===== config.mk =====
export PLATFORM = asap7
export DESIGN_NAME = irq_or_collector
export DESIGN_NICKNAME = d
export VERILOG_FILES = /design/src/rtl/irq_pkg.sv /design/src/rtl/lsb_pri_enc.sv /design/src/rtl/irq_or_collector.sv
export SDC_FILE = /design/constraint.sdc
export NUM_CORES = 1
export LEC_CHECK = 0
export ABC_AREA = 1
export BUFFER_PORTS_ARGS = -buffer_cell BUFx2_ASAP7_75t_R
export CAP_MARGIN = 20
export CORE_UTILIZATION = 50
export CORNER = TC
export DETAILED_ROUTE_END_ITERATION = 10
export HOLD_SLACK_MARGIN = 2.0
export PLACE_DENSITY = 0.74
export SLEW_MARGIN = 20
export SYNTH_ARGS = -nofsm -noshare
export SYNTH_HDL_FRONTEND = slang
export SYNTH_SLANG_ARGS = --single-unit

===== constraint.sdc =====
# times in ps, capacitances in fF
create_clock -name clk -period 280 [get_ports clk]
set_input_delay 28 -clock clk [delete_from_list [all_inputs] [get_ports clk]]
set_output_delay 28 -clock clk [all_outputs]
set_load 2 [all_outputs]

===== src/rtl/irq_pkg.sv =====
// Shared definitions for the interrupt collector: FSM state encoding and default sizing.
package irq_pkg;

  localparam int DEF_N_SRC   = 4;
  localparam int DEF_CNT_W   = 8;
  localparam int DEF_HOLDOFF = 2;

  localparam logic [1:0] ENC_IDLE    = 2'd0;
  localparam logic [1:0] ENC_ACTIVE  = 2'd1;
  localparam logic [1:0] ENC_HOLDOFF = 2'd2;

  typedef enum logic [1:0] {
    S_IDLE    = ENC_IDLE,
    S_ACTIVE  = ENC_ACTIVE,
    S_HOLDOFF = ENC_HOLDOFF
  } irq_state_t;

  // Counter width able to hold HOLDOFF-1; never narrower than one bit.
  function automatic int hcnt_width(input int holdoff);
    return (holdoff > 1) ? $clog2(holdoff) : 1;
  endfunction

endpackage


===== src/rtl/lsb_pri_enc.sv =====
// Combinational lowest-set-bit priority encoder: index of the lowest request plus an any flag.
module lsb_pri_enc #(
  parameter int N  = 4,
  parameter int IW = $clog2(N)
) (
  input  logic [N-1:0]  req,
  output logic [IW-1:0] idx,
  output logic          any
);

  // Scan from the top down so the lowest set bit is the last assignment and wins.
  always_comb begin
    idx = '0;
    for (int i = N - 1; i >= 0; i--) begin
      if (req[i]) idx = IW'(i);
    end
  end

  assign any = |req;

endmodule


===== src/rtl/irq_or_collector.sv =====
// Collects level event lines into one registered interrupt with sticky pending bits,
// clear handshake, lowest-index id, post-clear hold-off and a saturating event counter.
module irq_or_collector
  import irq_pkg::*;
#(
  parameter int N_SRC   = DEF_N_SRC,
  parameter int CNT_W   = DEF_CNT_W,
  parameter int HOLDOFF = DEF_HOLDOFF
) (
  input  logic                     clk,
  input  logic                     rst,
  input  logic [N_SRC-1:0]         src,
  input  logic [N_SRC-1:0]         mask_en,
  input  logic                     clr_valid,
  input  logic [N_SRC-1:0]         clr_mask,
  output logic                     clr_ready,
  output logic                     irq,
  output logic [$clog2(N_SRC)-1:0] irq_id,
  output logic [N_SRC-1:0]         pend,
  output logic [CNT_W-1:0]         evt_cnt
);

  localparam int ID_W   = $clog2(N_SRC);
  localparam int HCNT_W = hcnt_width(HOLDOFF);

  logic [N_SRC-1:0]  src_q;
  logic [N_SRC-1:0]  mask_q;
  logic [N_SRC-1:0]  rise;
  logic [N_SRC-1:0]  act;
  logic              accept;
  logic [ID_W-1:0]   enc_idx;
  logic              enc_any;
  irq_state_t        state;
  irq_state_t        state_nxt;
  logic [ID_W-1:0]   id_nxt;
  logic [HCNT_W-1:0] hcnt;
  logic [HCNT_W-1:0] hcnt_nxt;
  logic              irq_nxt;

  assign rise   = src & ~src_q;
  assign act    = pend & mask_q;
  assign accept = clr_valid & clr_ready;

  lsb_pri_enc #(.N(N_SRC), .IW(ID_W)) u_enc (
    .req (act),
    .idx (enc_idx),
    .any (enc_any)
  );

  // Edge history and mask snapshot track their inputs through reset so held levels never count as edges.
  always_ff @(posedge clk) begin
    src_q  <= src;
    mask_q <= mask_en;
  end

  always_ff @(posedge clk) begin
    if (rst) begin
      state     <= S_IDLE;
      irq       <= 1'b0;
      irq_id    <= '0;
      hcnt      <= '0;
      clr_ready <= 1'b0;
      pend      <= '0;
      evt_cnt   <= '0;
    end else begin
      state     <= state_nxt;
      irq       <= irq_nxt;
      irq_id    <= id_nxt;
      hcnt      <= hcnt_nxt;
      clr_ready <= 1'b1;
      // A rise on a bit being cleared keeps it set.
      pend      <= rise | (pend & ~(clr_mask & {N_SRC{accept}}));
      if ((|rise) && (evt_cnt != {CNT_W{1'b1}})) evt_cnt <= evt_cnt + 1'b1;
    end
  end

  always_comb begin
    state_nxt = state;
    case (state)
      S_IDLE: begin
        if (enc_any) state_nxt = S_ACTIVE;
      end
      S_ACTIVE: begin
        if (accept && clr_mask[irq_id]) state_nxt = (HOLDOFF > 0) ? S_HOLDOFF : S_IDLE;
        else if (!act[irq_id])          state_nxt = S_IDLE;
      end
      S_HOLDOFF: begin
        if (hcnt == '0) state_nxt = S_IDLE;
      end
      default: state_nxt = S_IDLE;
    endcase
  end

  always_comb begin
    id_nxt   = irq_id;
    hcnt_nxt = hcnt;
    irq_nxt  = (state_nxt == S_ACTIVE);
    if (state == S_IDLE && enc_any) id_nxt = enc_idx;
    if (state == S_ACTIVE && state_nxt == S_HOLDOFF) hcnt_nxt = HCNT_W'(HOLDOFF - 1);
    else if (state == S_HOLDOFF && hcnt != '0)       hcnt_nxt = hcnt - 1'b1;
  end

endmodule


# --- Word level (Yosys, flattened, before mapping) ---
# Index checks and enable logic that the tools add are counted.
op_classes:
  n_addsub: 2
  mul: 0
  div_mod_pow: 0
  order_cmp: 1
  n_eq_ne: 5
  shifts: 0
  muxes: 16
  bitwise: 8
  reduce_logical: 9
ops:
  columns: ["op", "n"]
  rows:
  - ["AND 4 bit", 4]
  - ["2-to-1 mux 2 bit", 8]
  - ["adder 8 x 1 -> 8 bit (second input constant)", 1]
  - ["!= test 8 bit (second input constant)", 1]
  - ["NOT 4 bit", 2]
  - ["OR reduction 4 bit", 2]
  - ["case mux 2 bit (3 select lines)", 1]
  - ["logical AND 1 bit", 5]
  - ["2-to-1 mux 1 bit", 5]
  - ["binary-select mux 1 bit (select 2 bit)", 2]
  - ["== test 2 x 1 -> 1 bit (second input constant)", 2]
  - ["== test 2 bit (second input constant)", 2]
  - ["bitwise OR 4 bit", 1]
  - ["< comparator 2 x 3 -> 1 bit (second input constant)", 1]
  - ["zero test 2 bit", 1]
  - ["nonzero test 2 bit", 1]
  - ["AND 1 bit", 1]
  - ["subtractor 1 bit (second input constant)", 1]
word_totals:
  ff_bits: 27
  latchBits: 0
  ram_bits: 0
  romBits: 0
  inputBits: 15
  elab_cells: 50
  memories: 0

# --- Longest topological paths before layout ---
# Gate-level depths: netlist of run 1.
logic_depth:
  depth_word: 9
  ltp_mapped: 8

# --- Modules after synthesis ---
# Synthesis of run 1 repeated with hierarchy kept, for this count alone.
unflattened:
  hier_cells: 153
  hier_area_um2: 20.033
modules_own_cells:
  columns: ["module", "instances", "cells_each", "area_per_inst_um2", "seq_area_each_um2"]
  rows:
  - ["irq_or_collector", 1, 144, 19.071, 7.582]
  - ["lsb_pri_enc", 1, 9, 0.962, 0.000]

# --- Worst setup path after synthesis of run 1 ---
# No wires, ideal clock.
synth_timing:
  kind: "reg-to-reg"
  from: "reg evt_cnt[4]"
  to: "reg evt_cnt[0]"
  arrival_ps: 185.5
  setup_slack_ps: 73.0
  stages_incl_launch_ff: 7
  synth_period_minus_slack_ps: 207.0
  path_cell_list: "DFFHQNx1 > NOR2x2 > NAND2x1 > NOR3x1 > AOI21x1 > NAND2x1 > AOI21x1"
synth_between:
  elab_chain_len: 2
synth_rtl:
  columns: ["item", "line", "text"]
  rows:
  - ["start: declaration", "irq_or_collector.sv:20", "output logic [CNT_W-1:0] evt_cnt"]
  - ["start signal: assignment", "irq_or_collector.sv:73", "if ((|rise) && (evt_cnt != {CNT_W{1'b1}})) evt_cnt <= evt_cnt + 1'b1;"]
  - ["!= test 8 bit", "irq_or_collector.sv:73", null]
  - ["logical AND 1 bit", "irq_or_collector.sv:73", null]
# Every way passes these cells.
# A chain may end at the register's enable or synchronous reset.

# --- Worst setup path in the final report of run 1 ---
# Ends and elaborated chain as after synthesis.

==> flow_metrics.py, run 1 <==
metrics = {
    "worst_setup_path": {
        "crit_fanout": 5,
        "critPathKind": "flip-flop to flip-flop",
        "slowest_delay_ps": 81,
        "required_ps": 319,
        "cp_slowest_cell": "DFFHQNx1_ASAP7_75t_R",
        "timing.critical_path.from_type": "flip-flop",
        "cp.depth": 6,
        "crit_path_cell_trace": "NOR2x2, NAND2x1, NOR3x1, AOI21x1, NAND2x1, AOI21x1",
        "worstReg2RegStart": "evt_cnt[4]",
        "regToRegEndpoint": "evt_cnt[0]",
        "cp_arrival_ps": 263,
        "r2r_cells": 6,
        "cp-end-kind": "flip-flop",
        "cp_top_family": "flip-flops",
        "cp_num_buf_inv": 0,
        "r2r_slack_ps": 56,
    },
    "cts": {
        "cts_stage_hold_buffer_count": 20,
        "cts.root.buffer_cell": "BUFx2_ASAP7_75t_R",
        "ctsLongestPathBuffers": 2,
        "clkSinkCount": 26,
        "clk-insertion-delay-late_ps": 50,
        "clock_tree.htree_level_count": 1,
        "ctsResizeCount": 0,
        "cts_buffers": 3,
        "clock_tree_from_tritoncts": "built",
        "cts.reportedPaths.clkPinSlew_ps": 43,
        "postCtsSetupBuffers": 0,
    },
    "layout": {
        "multiInputGateArea_sq_um": 10.4,
        "antenna-diode-count": 0,
        "regArea_sq_um": 7.58,
        "flow.area_growth_from_synthesis_pct": 25.9,
        "design.final.nets": 212,
        "filler_cell_count": 195,
        "drive_above_1_share_pct": 41.8,
    },
    "sta": {
        "final-hold-violation-count": 0,
        "finalClockSkew_ps": 4.77,
        "setup_viol": 0,
        "finalCritPeriodShare_pct": 80.1,
        "timing_worst_slew_pin_value_ps": 104,
        "unrepaired_setup_endpoints_after_global_routing": "false",
        "setup_tns_ps": 0,
        "slew_headroom_pct": 67.6,
        "highest_clock_rate_ghz": 4.46,
        "post-route-min-period_ps": 224,
        "final_max_slew_viol_count": 0,
    },
    "placed_design": {
        "count_of_input_and_output_buffers": 30,
        "post-dp-hpwl_um": 260,
        "gpl.final_weighted_congestion": 0.493,
    },
    "run_status": {
        "status": "finished, final reports clean",
    },
    "global_route": {
        "globalRoute.totalOverflow": 0,
        "grt_max_degree": 15,
        "grt_usage_pct": 6.33,
        "via_count_of_the_first_global_routing_pass": 1318,
        "grt_first_pass_wirelength_um": 552,
    },
    "drt": {
        "routed_via_density": 5.29,
        "drt-initial-drc-count": 10,
        "dr_wl_m3_um": 156,
        "ant_nets": 0,
        "m2Wirelength_um": 122,
        "wl_per_cell_um": 1.32,
        "route.final.wire_length_um": 316,
        "drt_first_pass_iters": 2,
        "dr_wl_m4_um": 24,
        "route.detailed.drc": 0,
        "via_count": 1270,
    },
    "synthesis": {
        "postSynthRegisterBits": 26,
        "post_synth_fa_ha_maj_area_fraction_pct": 0,
        "synth.most_common_cell": "DFFHQNx1_ASAP7_75t_R",
        "yosys_warnings": 1,
        "post_synth_arst_share_pct": 0,
        "synth.top_cells.by_area": "DFFHQNx1_ASAP7_75t_R, AOI21x1_ASAP7_75t_R, OAI21x1_ASAP7_75t_R, NOR2x1_ASAP7_75t_R, NAND2x1_ASAP7_75t_R",
        "synth_top_flop_cell": "DFFHQNx1_ASAP7_75t_R",
        "synth-xor-area-share_pct": 2.47,
        "syn_area_sq_um": 19.5,
        "count_of_distinct_cell_types_in_the_synthesized_netlist": 24,
        "ys_seq_area_share_pct": 38.9,
        "postSynthCellCount": 144,
        "synth_compound_area_share_pct": 23.7,
        "synth_top_area_share_pct": 38.9,
        "main_combinational_cell_family_by_area_after_synthesis": "simple AND/OR/NAND/NOR gates",
        "yosys-top-cells-count": "DFFHQNx1_ASAP7_75t_R, AOI21x1_ASAP7_75t_R, INVx1_ASAP7_75t_R, NOR2x1_ASAP7_75t_R, OAI21x1_ASAP7_75t_R",
        "synth.largest_area_cell": "DFFHQNx1_ASAP7_75t_R",
        "synth-simple-area-share_pct": 27.4,
        "synth.net_count": 159,
        "syn_area_per_cell_sq_um": 0.135,
    },
    "die": {
        "chipHeight_um": 8.25,
        "floorplan.initialDensity_pct": 52.9,
        "floorplan.rows": 22,
        "core_region_area_sq_um": 36.9,
        "fp.dieArea_sq_um": 68.0,
        "pin_count": 31,
        "chipWidth_um": 8.25,
    },
    "worst_hold_path": {
        "hold_path.startpoint": "mask_en[2]",
        "hold_path_depth": 3,
        "min-delay-path-class": "input pin to flip-flop",
        "hold-path-endpoint": "mask_q[2]",
    },
    "pwr": {
        "power_density_nw_per_um2": 8900,
        "total_leakage_power_nw": 19.8,
        "report.power.total_w": 0.000219,
        "worst_ir_drop_on_vdd_uv": 2590,
    },
    "job": {
        "cap_violations": 0,
    },
}
metrics by stage:
step	utilization [%]	cells	hold WS [ps]	setup WS, ps	cell area [sq um]
floorplan	-	144	17.4	73.0	19.5
global placement	61.5	215	33.7	64.2	22.7
detailed placement	61.5	215	33.7	57.4	22.7
CTS	66.4	239	3.62	55.4	24.5
global route	66.6	240	4.16	46.7	24.6
finish	66.6	240	4.99	55.8	24.6
cells by family (layout without fill, tap and decap cells):
group,after synthesis,count (layout)
AO/OA/AOI/OAI,40,40
XOR/XNOR,3,3
buffers and inverters,27,79
flip-flops,26,26
AND/OR/NAND/NOR,48,48
worst register-to-register path, delay by kind of cell, from the launching register on:
kind | cells | stage delay [ps]
compound gates | 2 | 51
simple gates | 4 | 81
flops | 1 | 81
where the power goes:
part           internal [W]  leakage, nW  switching [W]
combinational     0.0000200         13.6      0.0000264
sequential         0.000114         5.85     0.00000773
clock             0.0000176        0.341      0.0000323
total              0.000152         19.8      0.0000665
layout make-up:
type	instances	area share, %
multi-input combinational	91	42.5
timing repair buffer	51	15.1
inverter	24	4.87
sequential	26	30.9
clock buffer	4	1.37
tap	44	5.23
layer usage:
metal | part of all wire [%] | global-route usage (%)
M2 | 39 | 13.0
M3 | 49 | 13.3
M4 | 7.6 | 2.27
M5 | 4.1 | 2.19
M6 | 0 | 0
M7 | 0 | 0
state kept, by name (all words and copies together) (netlist names):
register / count
state: 1
evt_cnt: 8
hcnt: 1
irq_id: 2
clr_ready: 1
src_q: 4
pend: 4
irq: 1
mask_q: 4
layout by cell type (no fill, tap or decap):
master | Yosys | final
BUFx2_ASAP7_75t_R | 2 | 54
AOI221x1_ASAP7_75t_R | 1 | 1
NAND3x2_ASAP7_75t_R | 1 | 1
NAND2x2_ASAP7_75t_R | 6 | 6
XOR2x2_ASAP7_75t_R | 3 | 3
OR3x1_ASAP7_75t_R | 2 | 2
NOR3x1_ASAP7_75t_R | 1 | 1
NAND2x1_ASAP7_75t_R | 12 | 12
AOI21x1_ASAP7_75t_R | 18 | 18
AOI211x1_ASAP7_75t_R | 1 | 1
NOR2x2_ASAP7_75t_R | 4 | 4
AND2x2_ASAP7_75t_R | 2 | 2
OR2x2_ASAP7_75t_R | 2 | 2
INVx5_ASAP7_75t_R | 1 | 1
INVx1_ASAP7_75t_R | 17 | 17
NOR2x1_ASAP7_75t_R | 16 | 16
NOR3x2_ASAP7_75t_R | 1 | 1
OA21x2_ASAP7_75t_R | 1 | 1
NAND3x1_ASAP7_75t_R | 1 | 1
OAI21x1_ASAP7_75t_R | 13 | 13
BUFx4f_ASAP7_75t_R | 0 | 1
AO21x1_ASAP7_75t_R | 6 | 6
INVx2_ASAP7_75t_R | 6 | 6
DFFHQNx1_ASAP7_75t_R | 26 | 26
worst max-delay path by stage:
stage / from / to / slack [ps]
after floorplan: evt_cnt[4] / evt_cnt[0] / 73
after CTS: evt_cnt[4] / evt_cnt[0] / 55
after global routing: evt_cnt[1] / evt_cnt[1] / 47
after detailed placement: evt_cnt[4] / evt_cnt[1] / 57
after global placement: evt_cnt[4] / evt_cnt[1] / 64
final: evt_cnt[4] / evt_cnt[0] / 56
Power figures use the tool's default switching activity.
==> run 2: changes to the inputs <==
==> constraint.sdc (replaced) <==
# times in ps, capacitances in fF
create_clock -name clk -period 231 [get_ports clk]
set_input_delay 23.1 -clock clk [delete_from_list [all_inputs] [get_ports clk]]
set_output_delay 23.1 -clock clk [all_outputs]
set_load 2 [all_outputs]
==> run 2 against run 1 <==
Compared with the run above:
- first-iteration DRC count increased by 10%
- power increased by 23%
- design area increased by 2.6%
- combinational power increased by 29%
- critical path depth unchanged
- maximum frequency increased by 2.5%
- clock skew increased by 0.44 ps
- flip-flop and latch count unchanged
- highest routed layer unchanged
==> flow_metrics.py, run 2 (synthesis gave the netlist of run 1 again) <==
metrics = {
    "worst_setup_path": {
        "cp-end-kind": "flip-flop",
        "cp_top_family": "flip-flops",
        "path_common_cell": "AOI21x1_ASAP7_75t_R",
        "slowest_delay_ps": 74,
        "cp_slowest_cell": "DFFHQNx1_ASAP7_75t_R",
        "cp_num_buf_inv": 1,
        "crit_path_cell_trace": "NOR2x2, INVx2, NOR3x1, AOI21x1, NAND2x1, AOI21x1",
        "required_ps": 270,
        "crit_fanout": 5,
        "timing.critical_path.from_type": "flip-flop",
        "cp_arrival_ps": 258,
        "critPathKind": "flip-flop to flip-flop",
    },
    "drt": {
        "route.detailed.drc": 0,
        "drt_first_pass_iters": 2,
        "wl_per_cell_um": 1.31,
        "ant_nets": 0,
        "route.final.wire_length_um": 326,
        "dr_wl_m4_um": 28,
        "routed_via_density": 5.34,
        "drt-initial-drc-count": 11,
        "top_layer": "M5",
        "via_count": 1324,
        "m2Wirelength_um": 131,
        "dr_wl_m3_um": 154,
    },
    "die": {
        "chipHeight_um": 8.25,
        "chipWidth_um": 8.25,
        "pin_count": 31,
        "core_region_area_sq_um": 36.9,
        "floorplan.rows": 22,
        "fp.dieArea_sq_um": 68.0,
        "floorplan.initialDensity_pct": 52.9,
    },
    "run_status": {
        "status": "finished, final reports clean",
    },
    "cts": {
        "cts_stage_hold_buffer_count": 24,
        "cts.reportedPaths.clkPinSlew_ps": 45,
        "cts.root.buffer_cell": "BUFx2_ASAP7_75t_R",
        "cts_buffers": 3,
        "clock_tree_from_tritoncts": "built",
        "clk-insertion-delay-late_ps": 51,
        "ctsLongestPathBuffers": 2,
        "clock_tree.htree_level_count": 1,
        "postCtsSetupBuffers": 0,
        "ctsResizeCount": 0,
        "clkSinkCount": 26,
    },
    "sta": {
        "setup_tns_ps": 0,
        "final_max_slew_viol_count": 0,
        "final-hold-violation-count": 0,
        "post-route-min-period_ps": 219,
        "slew_headroom_pct": 74.2,
        "unrepaired_setup_endpoints_after_global_routing": "false",
        "highest_clock_rate_ghz": 4.57,
        "setup_viol": 0,
        "finalCritPeriodShare_pct": 94.6,
        "finalClockSkew_ps": 5.21,
        "timing_worst_slew_pin_value_ps": 82.4,
        "fin_hold_ws_ps": 2.59,
    },
    "pwr": {
        "total_leakage_power_nw": 20.6,
        "worst_ir_drop_on_vdd_uv": 3630,
        "power_density_nw_per_um2": 10700,
    },
    "worst_hold_path": {
        "min-delay-path-class": "input pin to flip-flop",
    },
    "placed_design": {
        "gpl.final_weighted_congestion": 0.495,
        "detailed_place.area_sq_um": 22.9,
        "count_of_input_and_output_buffers": 30,
        "post-dp-hpwl_um": 258,
    },
    "global_route": {
        "via_count_of_the_first_global_routing_pass": 1331,
        "grt_max_degree": 15,
        "globalRoute.totalOverflow": 0,
        "grt_usage_pct": 6.42,
        "grt_first_pass_wirelength_um": 559,
    },
    "layout": {
        "registers.top_by_ff_count": "evt_cnt",
        "number_of_flip_flops_in_the_largest_register": 8,
        "drive_above_1_share_pct": 44.1,
        "design.final.nets": 220,
        "finalInstanceArea_sq_um": 25.2,
        "antenna-diode-count": 0,
        "flow.area_growth_from_synthesis_pct": 29.1,
        "layout.cells.most_common": "BUFx2_ASAP7_75t_R",
        "layout_common_cells": "BUFx2_ASAP7_75t_R, DFFHQNx1_ASAP7_75t_R, AOI21x1_ASAP7_75t_R",
    },
    "job": {
        "cap_violations": 0,
    },
}
==> run 2: final timing paths <==
check             start          to  slack, ps  depth (start not counted)
max          evt_cnt[0]  evt_cnt[5]         12                          6
min                 rst         irq          3                          2
max reg2reg  evt_cnt[0]  evt_cnt[5]         12                          6
min reg2reg  evt_cnt[1]  evt_cnt[1]         60                          1
==> run 2: power breakdown <==
part           total [W]  switching, W  internal, W
logic          0.0000602     0.0000336    0.0000266
clock network  0.0000614     0.0000400    0.0000214
registers       0.000147    0.00000858     0.000139
==> run 2: final cells by class <==
type                            instances  area [sq um]
Fill cell                             190          11.7
Multi-Input combinational cell         91          10.4
Sequential cell                        26          7.58
Timing Repair Buffer                   59          4.34
Tap cell                               44          1.28
Inverter                               24          1.20
Clock buffer                            4         0.335
==> run 2: metrics by stage <==
step                      setup WS [ps]  total power (W)  instances  utilization (%)
after global placement             18.4         0.000206        218             62.2
after global routing               3.61         0.000277        248             68.3
final                              12.4         0.000269        248             68.3
after detailed placement           14.8         0.000206        218             62.2
after CTS                          11.6         0.000269        246             67.9
after floorplan                    24.0         0.000192        144                -
==> run 2: metal layers <==
| layer | global-route usage, % | vias up |
|---|---|---|
| M5 | 1.87 | 0 |
| M4 | 2.46 | 19 |
| M3 | 12.5 | 60 |
| M7 | 0 | - |
| M6 | 0 | 0 |
| M2 | 14.5 | 674 |
| M1 | - | 571 |
==> run 3: changes to the inputs <==
--- a/config.mk
+++ b/config.mk
@@ -8,6 +8,8 @@
 export ABC_AREA = 1
 export BUFFER_PORTS_ARGS = -buffer_cell BUFx2_ASAP7_75t_R
 export CAP_MARGIN = 20
+export CORE_ASPECT_RATIO = 1.5
+export CORE_MARGIN = 1.5
 export CORE_UTILIZATION = 50
 export CORNER = TC
 export DETAILED_ROUTE_END_ITERATION = 10
==> run 3 against run 2 <==
Compared with the run above:
- global-route usage down 1.3 points
- first-iteration DRC count increased to 3.5 times the previous value
- sequential share of layout area shrank 0.46 points
- sequential power about the same
- clock-buffer cell count is the same
- critical endpoint unchanged
- largest cell class unchanged
- clock skew fell by 0.36 ps
- worst setup slack got worse by 5.9 ps
- core utilization up 0.85 points
==> flow_metrics.py, run 3 (synthesis gave the netlist of run 1 again) <==
metrics = {
    "layout": {
        "registers.top_by_ff_count": "evt_cnt",
        "layout_common_cells": "BUFx2_ASAP7_75t_R, DFFHQNx1_ASAP7_75t_R, AOI21x1_ASAP7_75t_R",
        "filler_cell_count": 211,
        "finalInstanceArea_sq_um": 25.6,
        "drive_above_1_share_pct": 44.4,
        "number_of_flip_flops_in_the_largest_register": 8,
        "flow.area_growth_from_synthesis_pct": 31.1,
        "post_layout_nonfiller_instances": 259,
        "layout.cells.most_common": "BUFx2_ASAP7_75t_R",
        "design.final.nets": 221,
        "antenna-diode-count": 0,
    },
    "worst_setup_path": {
        "timing.critical_path.from_type": "flip-flop",
        "critPathKind": "flip-flop to flip-flop",
        "cp-end-kind": "flip-flop",
        "crit_path_cell_trace": "NOR2x2, NAND2x1, NOR3x1, AOI21x1, NAND2x1, AOI21x1",
        "cp_slowest_cell": "DFFHQNx1_ASAP7_75t_R",
        "regToRegEndpoint": "evt_cnt[5]",
        "slowest_delay_ps": 72,
        "r2r_slack_ps": 6,
        "cp_top_family": "simple AND/OR/NAND/NOR gates",
        "crit_fanout": 5,
        "cp_arrival_ps": 259,
        "required_ps": 266,
        "r2r_cells": 6,
        "cp_num_buf_inv": 0,
        "worstReg2RegStart": "evt_cnt[2]",
    },
    "sta": {
        "post-route-min-period_ps": 225,
        "final-hold-violation-count": 0,
        "finalCritPeriodShare_pct": 97.2,
        "highest_clock_rate_ghz": 4.45,
        "finalClockSkew_ps": 4.85,
        "timing_worst_slew_pin_value_ps": 87.9,
        "setup_viol": 0,
        "slew_headroom_pct": 72.5,
        "setup_ws_ps": 6.46,
        "final_max_slew_viol_count": 0,
    },
    "worst_hold_path": {
        "hold-path-endpoint": "evt_cnt[0]",
        "hold_path.startpoint": "rst",
        "hold_path_depth": 2,
        "min-delay-path-class": "input pin to flip-flop",
    },
    "drt": {
        "dr_wl_m3_um": 180,
        "wl_per_cell_um": 1.34,
        "m2Wirelength_um": 120,
        "drt-initial-drc-count": 38,
        "route.detailed.drc": 0,
        "dr_wl_m4_um": 26,
        "ant_nets": 0,
        "via_count": 1360,
        "routed_via_density": 5.25,
        "drt_first_pass_iters": 2,
        "route.final.wire_length_um": 348,
    },
    "die": {
        "chipWidth_um": 8.10,
        "floorplan.rows": 27,
        "floorplan.initialDensity_pct": 52.7,
        "core_region_area_sq_um": 37.0,
        "chipHeight_um": 10.7,
        "pin_count": 31,
        "fp.dieArea_sq_um": 86.3,
    },
    "placed_design": {
        "gpl.final_weighted_congestion": 0.493,
        "detailed_place.area_sq_um": 23.2,
        "preCtsSetupSlack_ps": 12.7,
        "numPlacedInstances": 228,
        "count_of_input_and_output_buffers": 30,
        "post-dp-hpwl_um": 278,
    },
    "cts": {
        "cts_buffers": 3,
        "clk-insertion-delay-late_ps": 50,
        "clkSinkCount": 26,
        "clock_tree_from_tritoncts": "built",
        "cts.root.buffer_cell": "BUFx2_ASAP7_75t_R",
        "ctsResizeCount": 0,
        "ctsLongestPathBuffers": 2,
        "cts.reportedPaths.clkPinSlew_ps": 45,
        "clock_tree.htree_level_count": 1,
    },
    "global_route": {
        "via_count_of_the_first_global_routing_pass": 1412,
        "globalRoute.totalOverflow": 0,
        "grt_usage_pct": 5.14,
        "grt_first_pass_wirelength_um": 589,
        "grt_max_degree": 15,
    },
    "job": {
        "cap_violations": 0,
    },
    "pwr": {
        "worst_ir_drop_on_vdd_uv": 5560,
        "total_leakage_power_nw": 20.8,
        "power_density_nw_per_um2": 10600,
        "report.power.total_w": 0.000270,
    },
    "run_status": {
        "status": "finished, final reports clean",
    },
}
## run 3: changes by cell type in the layout (fill, tap and decap cells not counted), sizes merged
cell,previous run,this run
BUF,63,64
## run 3: worst register-to-register path: stages, from the launching register on
cell and delay [ps]:
DFFHQNx1_ASAP7_75t_R 72, NOR2x2_ASAP7_75t_R 26, NAND2x1_ASAP7_75t_R 22, NOR3x1_ASAP7_75t_R 21, AOI21x1_ASAP7_75t_R 37, NAND2x1_ASAP7_75t_R 18
AOI21x1_ASAP7_75t_R 14
## run 3: power by group
group	switching (W)	total [W]	internal, W
registers	0.00000861	0.000147	0.000139
logic	0.0000340	0.0000616	0.0000276
clock network	0.0000397	0.0000611	0.0000214
total	0.0000823	0.000270	0.000188
## run 3: layout make-up
class / count / area [sq um] / share of cell area, %
sequential: 26 / 7.58 / 29.6
timing repair buffer: 60 / 4.45 / 17.4
clock buffer: 4 / 0.335 / 1.31
inverter: 24 / 1.20 / 4.68
tap: 54 / 1.57 / 6.16
multi-input combinational: 91 / 10.4 / 40.8
## run 3: worst max-delay path by stage
stage          depth (start not counted)  startpoint    endpoint  slack, ps
3_5_place_dp                           6  evt_cnt[0]  evt_cnt[5]         13
2_1_floorplan                          6  evt_cnt[4]  evt_cnt[0]         24
4_1_cts                                6  evt_cnt[0]  evt_cnt[5]          4
3_3_place_gp                           6  evt_cnt[1]  evt_cnt[1]         18
5_1_grt                                6  evt_cnt[1]  evt_cnt[5]         -2
6_report                               6  evt_cnt[2]  evt_cnt[5]          6
## run 3: per-layer routing
metal  track usage (%)  share of wire [%]
M2                9.37                 34
M3                11.5                 52
M4                2.10                7.5
M5                1.77                6.0
M6                   0                  0
M7                   0                  0
## run 3: through the flow
| stage | hold slack, ps | TNS [ps] | util (%) |
|---|---|---|---|
| finish | 3.61 | 0 | 69.1 |
| global route | 2.33 | -2.46 | 69.1 |
| CTS | 3.70 | 0 | 68.4 |
| detailed placement | 28.9 | 0 | 62.8 |
| global placement | 28.8 | 0 | 62.8 |
| floorplan | 12.5 | 0 | - |
## run 3: what timing repair did
item,4_1_cts,5_1_grt
endpoints found under the setup margin,0,2
setup buffers,0,2
endpoints found under the hold margin,12,1
hold buffers,24,1
